[config.mk]
export PLATFORM = ihp-sg13g2
export DESIGN_NAME = otdr_shot_sequencer
export DESIGN_NICKNAME = d
export VERILOG_FILES = /design/src/rtl/otdr_shot_sequencer.sv
export SDC_FILE = /design/constraint.sdc
export NUM_CORES = 1
export LEC_CHECK = 0
export ABC_AREA = 1
export CAP_MARGIN = 20
export CORE_MARGIN = 20
export CORE_UTILIZATION = 40
export DETAILED_ROUTE_END_ITERATION = 10
export DONT_BUFFER_PORTS = 1
export MAX_ROUTING_LAYER = Metal4
export PLACE_DENSITY = 0.61
export REMOVE_ABC_BUFFERS = 1
export SLEW_MARGIN = 10
export SYNTH_ARGS = -nofsm -noshare
export SYNTH_HDL_FRONTEND = slang
export SYNTH_SLANG_ARGS = --single-unit
[constraint.sdc]
create_clock -name clk -period 3.3 [get_ports clk]
set_input_delay 0.99 -clock clk [delete_from_list [all_inputs] [get_ports clk]]
set_output_delay 0.99 -clock clk [all_outputs]
set_load 0.1 [all_outputs]
[src/rtl/otdr_shot_sequencer.sv]
// otdr_shot_sequencer: per-shot OTDR acquisition sequencer.
// Fires the laser, waits out the dead zone, then enables the downstream
// 8-bit sample counter and counts 256-sample pages via its carry, repeating
// for the programmed number of shots with a fixed idle gap between shots.
// Optional feature macro: OTDR_ABORT_EN adds an 'abort' input that ends the
// run early through a final GAP and DONE.
module otdr_shot_sequencer #(
  parameter int GAP_CYC = 16
) (
  input  logic        clk,
  input  logic        rst_n,
  input  logic        start,
  input  logic [7:0]  pulse_len,
  input  logic [7:0]  dead_len,
  input  logic [7:0]  num_pages,
  input  logic [15:0] num_shots,
  input  logic        cnt_carry,
`ifdef OTDR_ABORT_EN
  input  logic        abort,
`endif
  output logic        cnt_en,
  output logic        cnt_clr,
  output logic        laser_pulse,
  output logic        acq_valid,
  output logic [7:0]  page_idx,
  output logic [15:0] shot_idx,
  output logic        busy,
  output logic        done
);

  typedef enum logic [2:0] {
    IDLE  = 3'd0,
    PULSE = 3'd1,
    DEAD  = 3'd2,
    ACQ   = 3'd3,
    GAP   = 3'd4,
    DONE  = 3'd5
  } state_t;

  // Output bundle; always equals decode(state), but kept in flops so the
  // ports come straight from registers.
  typedef struct packed {
    logic laser;
    logic en;
    logic clr;
    logic busy;
    logic done;
  } outs_t;

  // GAP lasts GAP_CYC cycles, so the down-timer is loaded with one less.
  localparam logic [15:0] GAP_M1 = 16'(GAP_CYC - 1);

  state_t      state;
  outs_t       outs;
  logic [15:0] timer;
  logic [7:0]  pulse_m1;
  logic [7:0]  dead_r;
  logic [7:0]  pages_m1;
  logic [15:0] shots_m1;
  logic        aborted;
  logic        abort_hit;

  // Moore output decode per state. busy drops in DONE so that it falls in
  // the same cycle that done rises.
  function automatic outs_t decode(input state_t s);
    outs_t o;
    o = '0;
    case (s)
      PULSE: begin
        o.laser = 1'b1;
        o.clr   = 1'b1;
        o.busy  = 1'b1;
      end
      DEAD: begin
        o.clr  = 1'b1;
        o.busy = 1'b1;
      end
      ACQ: begin
        o.en   = 1'b1;
        o.busy = 1'b1;
      end
      GAP: begin
        o.clr  = 1'b1;
        o.busy = 1'b1;
      end
      DONE: begin
        o.done = 1'b1;
      end
      default: o = '0;
    endcase
    return o;
  endfunction

  // Zero-valued counts are treated as one, so store "count minus one" with
  // saturation at zero.
  function automatic logic [7:0] sat_m1_8(input logic [7:0] v);
    return (v == 8'd0) ? 8'd0 : v - 8'd1;
  endfunction

  function automatic logic [15:0] sat_m1_16(input logic [15:0] v);
    return (v == 16'd0) ? 16'd0 : v - 16'd1;
  endfunction

`ifdef OTDR_ABORT_EN
  // DONE is already finishing the run, so an abort there changes nothing.
  assign abort_hit = abort && (state != IDLE) && (state != DONE);
`else
  assign abort_hit = 1'b0;
`endif

  assign laser_pulse = outs.laser;
  assign cnt_en      = outs.en;
  assign acq_valid   = outs.en;
  assign cnt_clr     = outs.clr;
  assign busy        = outs.busy;
  assign done        = outs.done;

  // Shot sequencer: state, shared down-timer, page/shot indices, latched config.
  always_ff @(posedge clk) begin
    if (!rst_n) begin
      state    <= IDLE;
      outs     <= '0;
      timer    <= 16'd0;
      page_idx <= 8'd0;
      shot_idx <= 16'd0;
      pulse_m1 <= 8'd0;
      dead_r   <= 8'd0;
      pages_m1 <= 8'd0;
      shots_m1 <= 16'd0;
      aborted  <= 1'b0;
    end else if (abort_hit) begin
      state    <= GAP;
      outs     <= decode(GAP);
      timer    <= GAP_M1;
      page_idx <= 8'd0;
      aborted  <= 1'b1;
    end else begin
      case (state)
        IDLE: begin
          if (start) begin
            pulse_m1 <= sat_m1_8(pulse_len);
            dead_r   <= dead_len;
            pages_m1 <= sat_m1_8(num_pages);
            shots_m1 <= sat_m1_16(num_shots);
            shot_idx <= 16'd0;
            page_idx <= 8'd0;
            aborted  <= 1'b0;
            timer    <= {8'd0, sat_m1_8(pulse_len)};
            state    <= PULSE;
            outs     <= decode(PULSE);
          end
        end

        PULSE: begin
          if (timer == 16'd0) begin
            if (dead_r == 8'd0) begin
              state <= ACQ;
              outs  <= decode(ACQ);
            end else begin
              timer <= {8'd0, dead_r - 8'd1};
              state <= DEAD;
              outs  <= decode(DEAD);
            end
          end else begin
            timer <= timer - 16'd1;
          end
        end

        DEAD: begin
          if (timer == 16'd0) begin
            state <= ACQ;
            outs  <= decode(ACQ);
          end else begin
            timer <= timer - 16'd1;
          end
        end

        ACQ: begin
          if (cnt_carry) begin
            if (page_idx == pages_m1) begin
              page_idx <= 8'd0;
              timer    <= GAP_M1;
              state    <= GAP;
              outs     <= decode(GAP);
            end else begin
              page_idx <= page_idx + 8'd1;
            end
          end
        end

        GAP: begin
          if (timer == 16'd0) begin
            if (aborted || (shot_idx == shots_m1)) begin
              state <= DONE;
              outs  <= decode(DONE);
            end else begin
              shot_idx <= shot_idx + 16'd1;
              timer    <= {8'd0, pulse_m1};
              state    <= PULSE;
              outs     <= decode(PULSE);
            end
          end else begin
            timer <= timer - 16'd1;
          end
        end

        DONE: begin
          state <= IDLE;
          outs  <= decode(IDLE);
        end

        default: begin
          state <= IDLE;
          outs  <= '0;
        end
      endcase
    end
  end

endmodule
======== Yosys cells after proc, flatten, opt, wreduce, memory -nomap -nowiden ========
Index checks and enable logic that the tools add are counted.
cells by class
  mux-type cells .......................... 38
  add/subtract/negate cells ............... 7
  reductions and logical operators ........ 14
  equal/unequal tests ..................... 16
operator list
  cell                                                                  number
  16-bit 2-to-1 mux                                                     12
  16-bit case mux with 5 select lines                                   1
  8-bit 2-to-1 mux                                                      5
  5-bit 2-to-1 mux                                                      7
  16-bit zero test                                                      2
  16-bit case mux with 2 select lines                                   1
  16-bit by 1-bit subtractor with 16-bit output, second input constant  2
  5-bit case mux with 5 select lines                                    1
  8-bit zero test                                                       3
  8-bit by 1-bit subtractor with 8-bit output, second input constant    3
  3-bit 2-to-1 mux                                                      7
  16-bit by 1-bit adder with 16-bit output, second input constant       1
  16-bit == test                                                        1
  2-bit inequality test, second input constant                          8
  8-bit case mux with 2 select lines                                    1
  3-bit case mux with 5 select lines                                    1
  8-bit by 1-bit adder with 8-bit output, second input constant         1
  8-bit == test                                                         1
  7-bit AND reduction                                                   1
  3-bit by 2-bit == test with 1-bit output, second input constant       2
  3-bit inequality test, second input constant                          2
  6-bit AND reduction                                                   1
  5-bit nonzero test                                                    1
  4-bit 2-to-1 mux                                                      1
  8 further kinds                                                       9
storage, ports and cells
  word-level logic and storage cells ...... 88
  output and inout port bits .............. 30
  bits in registers ....................... 88

======== Logic depth before layout (Yosys ltp) ========
Gate-level depths: netlist of the first run.
  word-level depth ........................ 4
  gate-level depth with buffers ........... 17

======== Least setup slack after synthesis of the first run ========
OpenSTA, ideal clock, no wires.
  path kind ............................... input port to flip-flop
  start ................................... input num_shots[1]
  end ..................................... register shots_m1[5]
  required time ........................... 3,180 ps
  buffers on the path ..................... 1
  arrival time ............................ 2,366 ps
  stages .................................. 17
  slack ................................... 814 ps
  cells stage by stage .................... nor2_2 > nand3_1 > nor2_1 > nand2b_1 > nor2_1 > nand2_2 > nor2_2 > nand2b_2 > nor2_2 > nand2b_2 > nor2_1 > nand2b_1 > nor2_2 > nand2_2 > buf_8 > nand3_1 > nand2_1
on the way
  longest elaborated chain between the ends .. 2
  elaborated cells between the ends (all ways) .. 3
RTL lines
  item                                                                               line  source
  start, declared                                                                    16    input logic [15:0] num_shots,
  16-bit by 1-bit subtractor with 16-bit output or 16-bit zero test (tied branches)  101   return (v == 16'd0) ? 16'd0 : v - 16'd1;
  16-bit 2-to-1 mux (*)                                                              101
  end signal, assigned                                                               144   shots_m1 <= sat_m1_16(num_shots);
  end, declared                                                                      59    logic [15:0] shots_m1;
Every way passes the cells marked *; elsewhere a longest branch is shown, timed or not.
A chain may end at the register's enable or synchronous reset.

======== Final worst setup path of the first run ========
  start ................................... input num_shots[1]
  end ..................................... register shots_m1[2]
Same word-level chain as after synthesis.

==> impl_metrics.env, run 1 <==
export IMPL_cts_tree="built"
export IMPL_cts_resized=0
export IMPL_vdd_drop_max_mv=8.916
export IMPL_final_util_pct=46.38
export IMPL_worstSetupEndpointType="register"
export IMPL_yosys_warnings=1
export IMPL_synth_area_um2=10140
export IMPL_vias=4555
export IMPL_n_antenna_cell=0
export IMPL_avgSynthCellArea_um2=13.64
export IMPL_drt_iter0_markers=168
export IMPL_leakagePower_uw=0.8593
export IMPL_rsz0062_at_grt="false"
export IMPL_synthCells=743
export IMPL_grt_usage_pct=9.004
export IMPL_antenna_found_initial=0
export IMPL_core_rowCount=41
export IMPL_routabilityCongestion=0.6284
export IMPL_worstPathRequired_ps=3480
export IMPL_cts_setup_buffers=0
export IMPL_hold_path_class="register to register"
export IMPL_path_max_fanout=8
export IMPL_path_class="input port to register"
export IMPL_ys_seq_elements=88
export IMPL_dr_wl_metal3_mm=8.447
export IMPL_grt_pass1_vias=4719
export IMPL_synth_main_ff_cell="dfrbpq_1"
export IMPL_finalHoldViolCount=0
export IMPL_drt_wl_total_mm=18.45
export IMPL_grt_ovfl_total=0
export IMPL_dieArea_um2=39680
export IMPL_hpwlAfterDp_mm=14.58
export IMPL_die_h_um=199.2
export IMPL_violations="max-fanout violations"
export IMPL_slew_headroom_pct=66.71
export IMPL_whs_ps=298.0
export IMPL_final_common_cell="nand2_1"
export IMPL_area_growth_pct=12.65
export IMPL_p_total_uw=3925
export IMPL_wl_metal2_mm=9.718
export IMPL_drt_vias_per_instance=5.309
export IMPL_dr_wl_metal4_um=288
export IMPL_start_util_pct=41.17
export IMPL_clock_sinks=88
export IMPL_setup_tns_ps=0
export IMPL_pin_count=74
export IMPL_tapCellCount=0
export IMPL_arrival_ps=2640
export IMPL_drv_slew=0
export IMPL_cellPowerDensity_nw_per_um2=343.7
export IMPL_cp_start_kind="input port"
export IMPL_drt_wirelength_per_cell_um=21.51
export IMPL_die_w_um=199.2
export IMPL_ys_seq_area_share_pct=42.53
export IMPL_setup_viol=0
export IMPL_status="finished, violations left"
export IMPL_clk_pin_slew_worst_paths_ps=30
export IMPL_h_tree_depth=4
export IMPL_layout_nets=896
export IMPL_fin_crit_sh_pct=74.66
export IMPL_clk_latency_ps=300
export IMPL_skew_ps=4.235
export IMPL_postCtsHoldBufs=0
export IMPL_worstMarginPinSlew_ps=834.8
export IMPL_remaining_drc_errors=0
export IMPL_cts_buffer_depth=2
export IMPL_port_buffers=0
export IMPL_max_cap_viol_count=0
export IMPL_period_needed_ps=2464
export IMPL_grt_pass1_wl_mm=29.23
export IMPL_dr_pass1_iters=4
export IMPL_fanout_violations=1
export IMPL_root_buffer="buf_8"
export IMPL_fmax_mhz=405.9
export IMPL_grt_max_degree=20
export IMPL_drive_gt1_share_pct=7.925
export IMPL_layout_common_cells="nand2_1 (146), inv_1 (91), dfrbpq_1 (88), tiehi (88), nor2_1 (86)"
export IMPL_coreArea_um2=24620
export IMPL_ant_nets=0
export IMPL_ys_types=32
export IMPL_cts_buffers=17
routing by layer:
metal	vias up	part of all wire, %	GRT usage (%)
Metal1	2551	-	-
Metal2	1961	53	15.69
Metal3	43	46	10.80
Metal4	0	1.6	0
Metal5	-	0	-
critical path, stage by stage:
cell	delay, ps
nor2_2	70
nand3_1	140
nor2_1	130
nand2b_1	120
nor2_1	130
nand2_2	80
nor2_2	80
nand2b_2	70
nor2_2	80
nand2b_2	60
nor2_1	100
nand2b_1	100
nor2_2	90
nand2_2	110
buf_1	170
nand3_1	60
nand2_1	50
synth_stat cells (2+ instances only):
library cell | count | area, µm²
nor3_1 | 30 | 272.2
inv_1 | 83 | 451.8
inv_2 | 2 | 14.52
nor2b_1 | 23 | 208.7
a22oi_1 | 12 | 130.2
nand2b_2 | 3 | 43.55
nor2_1 | 86 | 624.2
a21o_1 | 2 | 25.40
nor4_1 | 2 | 21.77
buf_2 | 5 | 45.36
xnor2_1 | 29 | 420.9
nor3_2 | 5 | 81.65
nand2_2 | 17 | 185.1
nand4_1 | 5 | 54.43
buf_8 | 5 | 117.9
nor2_2 | 12 | 130.6
buf_1 | 14 | 101.6
nand3_1 | 34 | 308.4
nand2b_1 | 19 | 172.4
a21oi_2 | 10 | 145.2
a21oi_1 | 41 | 372.0
nand2_1 | 146 | 1060
xor2_1 | 25 | 362.9
dfrbpq_1 | 88 | 4311
buf_4 | 4 | 58.06
o21ai_1 | 35 | 317.5
report_power, final:
part	switching (µW)	internal [µW]	total, µW
Combinational	613	347	961
Clock	343	733	1080
Sequential	175	1710	1890
path summary, 6_finish.rpt:
path                              startpoint           to  slack [ps]  cells past startpoint
worst min register to register   pulse_m1[5]  pulse_m1[5]         300                      2
worst max register to register      timer[0]  shot_idx[7]         840                     10
worst min-delay path             pulse_m1[5]  pulse_m1[5]         300                      2
worst max-delay path            num_shots[1]  shots_m1[2]         840                     17
flip-flops by register name, summed over array words and instances, names as in the netlist:
register     cells
timer           16
shot_idx        16
acq_valid        1
page_idx         8
busy             1
dead_r           8
state            3
shots_m1        16
laser_pulse      1
pages_m1         8
cnt_clr          1
done             1
pulse_m1         8
cell families (layout without fill, tap and decap cells):
| family | Yosys count | count (layout) | synth area share (%) |
|---|---|---|---|
| and+or+nand+nor | 384 | 384 | 31.41 |
| buffers and inverters | 116 | 144 | 8.484 |
| AOI/OAI and AO/OA | 100 | 100 | 9.769 |
| DFF | 88 | 88 | 42.53 |
| xor gates and xnor gates | 54 | 54 | 7.733 |
| other | 1 | 88 | 0.07160 |
per-stage QoR:
step	instance area, µm²	worst slack, ps	instances
after floorplan	10390	822.7	800
after global placement	10630	551.5	833
after detailed placement	10630	510.8	833
after CTS	11420	830.0	858
after global routing	11420	596.2	858
final	11420	836.4	858
area by class of cell:
type	instances	area (µm²)
Timing Repair Buffer	33	241.3
Clock buffer	17	749.3
Multi-Input combinational cell	538	4959
Fill cell	1551	13200
Tie cell	88	638.7
Clock inverter	8	43.55
Inverter	86	477.2
Sequential cell	88	4311
No activity file was read; power rests on OpenSTA's default activity.
==> run 2: changes to the inputs <==
==> constraint.sdc (replaced) <==
create_clock -name clk -period 2.35 [get_ports clk]
set_input_delay 0.705 -clock clk [delete_from_list [all_inputs] [get_ports clk]]
set_output_delay 0.705 -clock clk [all_outputs]
set_load 0.1 [all_outputs]
==> impl_metrics.env, run 2 (synthesis results as in run 1) <==
export IMPL_status="finished, violations left"
export IMPL_violations="max-fanout violations"
export IMPL_setup_tns_ps=0
export IMPL_cts_setup_buffers=0
export IMPL_min_from="pulse_m1[5]"
export IMPL_layout_common_cells="nand2_1 (146), inv_1 (91), dfrbpq_1 (88), tiehi (88), nor2_1 (86)"
export IMPL_ant_nets=0
export IMPL_critPathSlowestCell="buf_2"
export IMPL_power_frac_seq_pct=47.1
export IMPL_clkPwrFrac_pct=27.2
export IMPL_core_rowCount=41
export IMPL_clock_sinks=88
export IMPL_final_common_cell="nand2_1"
export IMPL_whs_ps=295.0
export IMPL_grt_pass1_wl_mm=29.46
export IMPL_worstSetupEndpointType="register"
export IMPL_rsz0062_at_grt="false"
export IMPL_area_growth_pct=14.73
export IMPL_fanout_violations=1
export IMPL_leakagePower_uw=0.8514
export IMPL_regToRegStartpoint="timer[0]"
export IMPL_drive_gt1_share_pct=8.249
export IMPL_fillers=1539
export IMPL_reg_top3="shot_idx (16), shots_m1 (16), timer (16)"
export IMPL_worstPathCellList="inv_1, nand3_1, nor2_1, nand2b_1, nor2_1, nand2_2, nor2_2, nand2b_2, nor2_2, nand2b_2, nor2_1, nand2b_1, nor2_2, nand2_2, buf_2, nand3_1, nand2_1"
export IMPL_fin_crit_sh_pct=88.90
export IMPL_drt_wl_total_mm=18.57
export IMPL_grt_usage_pct=9.049
export IMPL_pin_count=74
export IMPL_clk_latency_ps=300
export IMPL_h_tree_depth=4
export IMPL_skew_ps=8.706
export IMPL_grt_ovfl_total=0
export IMPL_whs_path_depth=2
export IMPL_worstPathRequired_ps=2530
export IMPL_dr_wl_metal4_um=136
export IMPL_cp_start_kind="input port"
export IMPL_antenna_found_initial=0
export IMPL_dp_cells=860
export IMPL_cts_buffers=17
export IMPL_dr_pass1_iters=4
export IMPL_cellPowerDensity_nw_per_um2=476.2
export IMPL_postCtsHoldBufs=0
export IMPL_whs_endpoint="pulse_m1[5]"
export IMPL_hpwlAfterDp_mm=14.81
export IMPL_pwr_share_comb_pct=25.6
export IMPL_vias=4646
export IMPL_arrival_ps=2270
export IMPL_cts_tree="built"
export IMPL_drv_slew=0
export IMPL_dr_wl_metal3_mm=8.590
export IMPL_multiInputGateArea_um2=4959
export IMPL_grt_pass1_vias=4830
export IMPL_drt_vias_per_instance=5.250
export IMPL_max_cap_viol_count=0
export IMPL_worstMarginPinSlew_ps=524.5
export IMPL_start_util_pct=41.17
export IMPL_path_class="input port to register"
export IMPL_routabilityCongestion=0.6299
export IMPL_n_antenna_cell=0
export IMPL_instances_no_fill=885
export IMPL_dieArea_um2=39680
export IMPL_fmax_mhz=478.7
export IMPL_intPower_uw=3939
export IMPL_wl_metal2_mm=9.843
export IMPL_slowest_delay_ps=150
export IMPL_layout_nets=923
export IMPL_reg2regPathDepth=12
export IMPL_switchingPower_uw=1599
export IMPL_die_w_um=199.2
export IMPL_setup_viol=0
export IMPL_period_needed_ps=2089
export IMPL_r2r_end="shot_idx[12]"
export IMPL_drt_wirelength_per_cell_um=20.98
export IMPL_finalHoldViolCount=0
export IMPL_seqCellArea_um2=4311
export IMPL_clk_pin_slew_worst_paths_ps=30
export IMPL_grt_max_degree=20
export IMPL_port_buffers=0
export IMPL_die_h_um=199.2
export IMPL_cts_buffer_depth=2
export IMPL_r2r_setup_slack_ps=330
export IMPL_cts_resized=0
export IMPL_path_max_fanout=8
export IMPL_vdd_drop_max_mv=12.52
export IMPL_p_sw_share_pct=28.86
export IMPL_slew_headroom_pct=79.08
export IMPL_coreArea_um2=24620
export IMPL_drt_iter0_markers=141
export IMPL_crit_start="num_shots[2]"
export IMPL_tapCellCount=0
export IMPL_root_buffer="buf_8"
export IMPL_hold_path_class="register to register"
export IMPL_remaining_drc_errors=0
[run 2: cell types whose count changed in the layout (fill, tap and decap cells not counted), sizes merged]
cell	change
buf	+27
[run 2: routing by layer]
layer   GRT usage, %  vias to the layer above  share of wire [%]
Metal5             -                        -                  0
Metal4             0                        0               0.73
Metal3         11.05                       25                 46
Metal2         15.51                     2010                 53
Metal1             -                     2611                  -
[run 2: cell type report]
| type | instances | area share (%) |
|---|---|---|
| clock buffer | 17 | 6.443 |
| clock inverter | 8 | 0.3744 |
| inverter | 86 | 4.103 |
| multi-input combinational | 538 | 42.64 |
| sequential | 88 | 37.07 |
| tie | 88 | 5.491 |
| timing repair buffer | 60 | 3.885 |
[run 2: how the worst max path moves through the flow]
| stage | endpoint | slack, ps | depth (start not counted) |
|---|---|---|---|
| after global placement | shots_m1[4] | -20 | 17 |
| after global routing | shots_m1[7] | 20 | 17 |
| after floorplan | shots_m1[0] | 160 | 16 |
| after CTS | shots_m1[5] | 260 | 17 |
| final | shots_m1[7] | 260 | 17 |
| after detailed placement | shots_m1[5] | -60 | 17 |
[run 2: power by group through the flow]
stage | logic, µW | clock network [µW] | registers, µW
after floorplan | 1020 | 0 | 2640
after global placement | 1410 | 0 | 2630
after detailed placement | 1410 | 0 | 2630
after CTS | 1420 | 1540 | 2620
after global routing | 1600 | 1600 | 2640
final | 1420 | 1510 | 2610
[run 2: critical path, delay by kind of cell]
kind,cells,cell delay [ps]
AND/OR/NAND/NOR,15,1370
buffers and inverters,2,200
[run 2: metrics by stage]
stage / total power [µW] / util (%) / setup WS, ps / cell area (µm²)
6_report: 5539 / 47.23 / 260.9 / 11630
5_1_grt: 5837 / 47.23 / 21.12 / 11630
4_1_cts: 5583 / 47.23 / 256.4 / 11630
3_5_place_dp: 4045 / 44.01 / -62.90 / 10840
3_3_place_gp: 4041 / 44.01 / -22.72 / 10840
2_1_floorplan: 3661 / - / 157.7 / 10390
==> run 3: changes to the inputs <==
--- a/config.mk
+++ b/config.mk
@@ -5,10 +5,10 @@
 export SDC_FILE = /design/constraint.sdc
 export NUM_CORES = 1
 export LEC_CHECK = 0
-export ABC_AREA = 1
 export CAP_MARGIN = 20
 export CORE_MARGIN = 20
 export CORE_UTILIZATION = 40
+export CTS_CLUSTER_DIAMETER = 150
 export DETAILED_ROUTE_END_ITERATION = 10
 export DONT_BUFFER_PORTS = 1
 export MAX_ROUTING_LAYER = Metal4
==> impl_metrics.env, run 3 <==
export IMPL_finalHoldViolCount=0
export IMPL_drt_wirelength_per_cell_um=24.64
export IMPL_dp_slack_ps=180.6
export IMPL_cts_buffers=17
export IMPL_grt_max_degree=23
export IMPL_reg2regPathDepth=8
export IMPL_reg_top3="shot_idx (16), shots_m1 (16), timer (16)"
export IMPL_grt_ovfl_total=0
export IMPL_wl_metal2_mm=10.01
export IMPL_setup_tns_ps=0
export IMPL_ys_seq_elements=88
export IMPL_worstPathCellList="or4_1, nor4_2, nor2b_2, nand2_2, or2_1, o21ai_1, buf_1, o21ai_1"
export IMPL_h_tree_depth=4
export IMPL_tapCellCount=0
export IMPL_n_antenna_cell=0
export IMPL_max_cap_viol_count=0
export IMPL_yosys_warnings=1
export IMPL_multiInputGateArea_um2=5002
export IMPL_hpwlAfterDp_mm=15.51
export IMPL_critPathSlowestCell="or4_1"
export IMPL_drt_iter0_markers=190
export IMPL_yosysTopAreaCellShare_pct=43.66
export IMPL_clk_latency_ps=300
export IMPL_clk_pin_slew_worst_paths_ps=30
export IMPL_dr_wl_metal4_um=296
export IMPL_dr_wl_metal3_mm=8.908
export IMPL_synth_area_um2=9874
export IMPL_whs_path_depth=2
export IMPL_leakagePower_uw=0.8222
export IMPL_drv_slew=0
export IMPL_core_rowCount=40
export IMPL_root_buffer="buf_8"
export IMPL_coreArea_um2=23660
export IMPL_path_class="input port to register"
export IMPL_clock_sinks=88
export IMPL_vias=4562
export IMPL_start_util_pct=41.73
export IMPL_ys_seq_area_share_pct=43.66
export IMPL_synth_main_ff_cell="dfrbpq_1"
export IMPL_fin_ws_ps=484.6
export IMPL_synth_common_cells="dfrbpq_1 (88), nor2_1 (77), o21ai_1 (74)"
export IMPL_slowest_delay_ps=270
export IMPL_whs_endpoint="shots_m1[1]"
export IMPL_crit_path_frequent_cell="o21ai_1"
export IMPL_port_buffers=0
export IMPL_ys_types=38
export IMPL_die_h_um=197.1
export IMPL_setup_viol=0
export IMPL_synth_top_cells_by_area="dfrbpq_1 (44%), o21ai_1 (6.8%), nor2_1 (5.7%)"
export IMPL_dr_pass1_iters=4
export IMPL_slew_headroom_pct=77.75
export IMPL_antenna_found_initial=0
export IMPL_dieArea_um2=38850
export IMPL_grt_pass1_vias=4751
export IMPL_synthCells=651
export IMPL_rsz0062_at_grt="false"
export IMPL_vdd_drop_max_mv=12.61
export IMPL_arrival_ps=2040
export IMPL_cts_setup_buffers=0
export IMPL_ant_nets=0
export IMPL_fillers=1424
export IMPL_fanout_violations=1
export IMPL_drt_vias_per_instance=5.849
export IMPL_area_growth_pct=13.82
export IMPL_cp_depth=8
export IMPL_drive_gt1_share_pct=5.128
export IMPL_layout_nets=818
export IMPL_cts_resized=0
export IMPL_path_max_fanout=8
export IMPL_cts_buffer_depth=2
export IMPL_regToRegStartpoint="timer[0]"
export IMPL_pin_count=74
export IMPL_crit_start="num_shots[1]"
export IMPL_worstMarginPinSlew_ps=558.0
export IMPL_grt_usage_pct=9.472
export IMPL_die_w_um=197.1
export IMPL_postCtsHoldBufs=0
export IMPL_yosys_cell_count_top_type="dfrbpq_1"
export IMPL_cp_num_buf_inv=1
export IMPL_cp_start_kind="input port"
export IMPL_period_needed_ps=1865
export IMPL_fmax_mhz=536.1
export IMPL_cts_tree="built"
export IMPL_routabilityCongestion=0.6409
export IMPL_remaining_drc_errors=0
export IMPL_violations="max-fanout violations"
export IMPL_worstSetupEndpointType="register"
export IMPL_r2r_end="timer[5]"
export IMPL_seqCellArea_um2=4311
export IMPL_hold_path_class="register to register"
export IMPL_worstPathRequired_ps=2520
export IMPL_path_delay_family="simple AND/OR/NAND/NOR gates"
export IMPL_layout_common_cells="dfrbpq_1 (88), tiehi (88), nor2_1 (77), o21ai_1 (74), nand2_1 (70)"
export IMPL_fin_crit_sh_pct=79.38
export IMPL_avgSynthCellArea_um2=15.17
export IMPL_drt_wl_total_mm=19.22
export IMPL_highest_layer="Metal4"
export IMPL_skew_ps=4.983
export IMPL_cellPowerDensity_nw_per_um2=506.2
export IMPL_status="finished, violations left"
export IMPL_grt_pass1_wl_mm=30.45
export IMPL_yosysTopAreaCell="dfrbpq_1"
export IMPL_r2r_setup_slack_ps=550
export IMPL_min_from="shots_m1[1]"
## run 3: changes by cell type in the layout (fill, tap and decap cells not counted), moves of 12 or more
cell	delta
and2_1	+12
nand2_2	-12
inv_1	-69
xor2_1	+12
nand3_1	-18
o21ai_1	+39
nand2_1	-76
## run 3: final cells by class
cell class	instances	share of cell area, %
repair buffers	57	3.713
multi-input cells	508	44.51
clock buffers	17	6.668
clock inverters	8	0.3875
inverters	14	0.6781
tie cells	88	5.683
flip-flops and latches	88	38.36
## run 3: per-stage QoR
stage	hold WS (ps)	instances	instance area [µm²]	power (µW)	util, %
finish	290.1	780	11240	5689	47.50
floorplan	270.1	698	10030	3725	-
CTS	294.3	780	11240	5719	47.50
global route	311.7	780	11240	5989	47.50
global placement	282.5	755	10450	4154	44.15
detailed placement	286.4	755	10450	4186	44.15
## run 3: kinds of logic after synthesis
family | synth area share (%)
AOI/OAI and AO/OA | 14.84
other | 0.07351
buffers and inverters | 5.605
and+or+nand+nor | 26.85
DFF | 43.66
muxes | 0.7351
xor gates and xnor gates | 8.233
## run 3: worst max-delay path by stage
stage	endpoint	slack, ps
floorplan	shots_m1[10]	260
global placement	shots_m1[2]	220
detailed placement	shots_m1[6]	180
CTS	shots_m1[6]	500
global route	timer[3]	370
finish	shots_m1[6]	480
## run 3: power by group
group | total [µW] | switching, µW | internal [µW]
sequential | 2600 | 207 | 2390
clock | 1510 | 480 | 1030
combinational | 1580 | 1020 | 566
total | 5690 | 1700 | 3980
## run 3: per-layer routing
layer,GRT usage (%),up-vias
Metal4,0,0
Metal1,-,2467
Metal2,16.30,2037
Metal5,-,-
Metal3,11.52,58
## run 3: worst reg2reg max path: stages (launching register included)
cell,delay (ps)
dfrbpq_1,230
nor3_2,170
nand3_1,270
or3_1,220
buf_1,160
a21o_1,170
buf_1,160
a221oi_1,200
o21ai_1,80
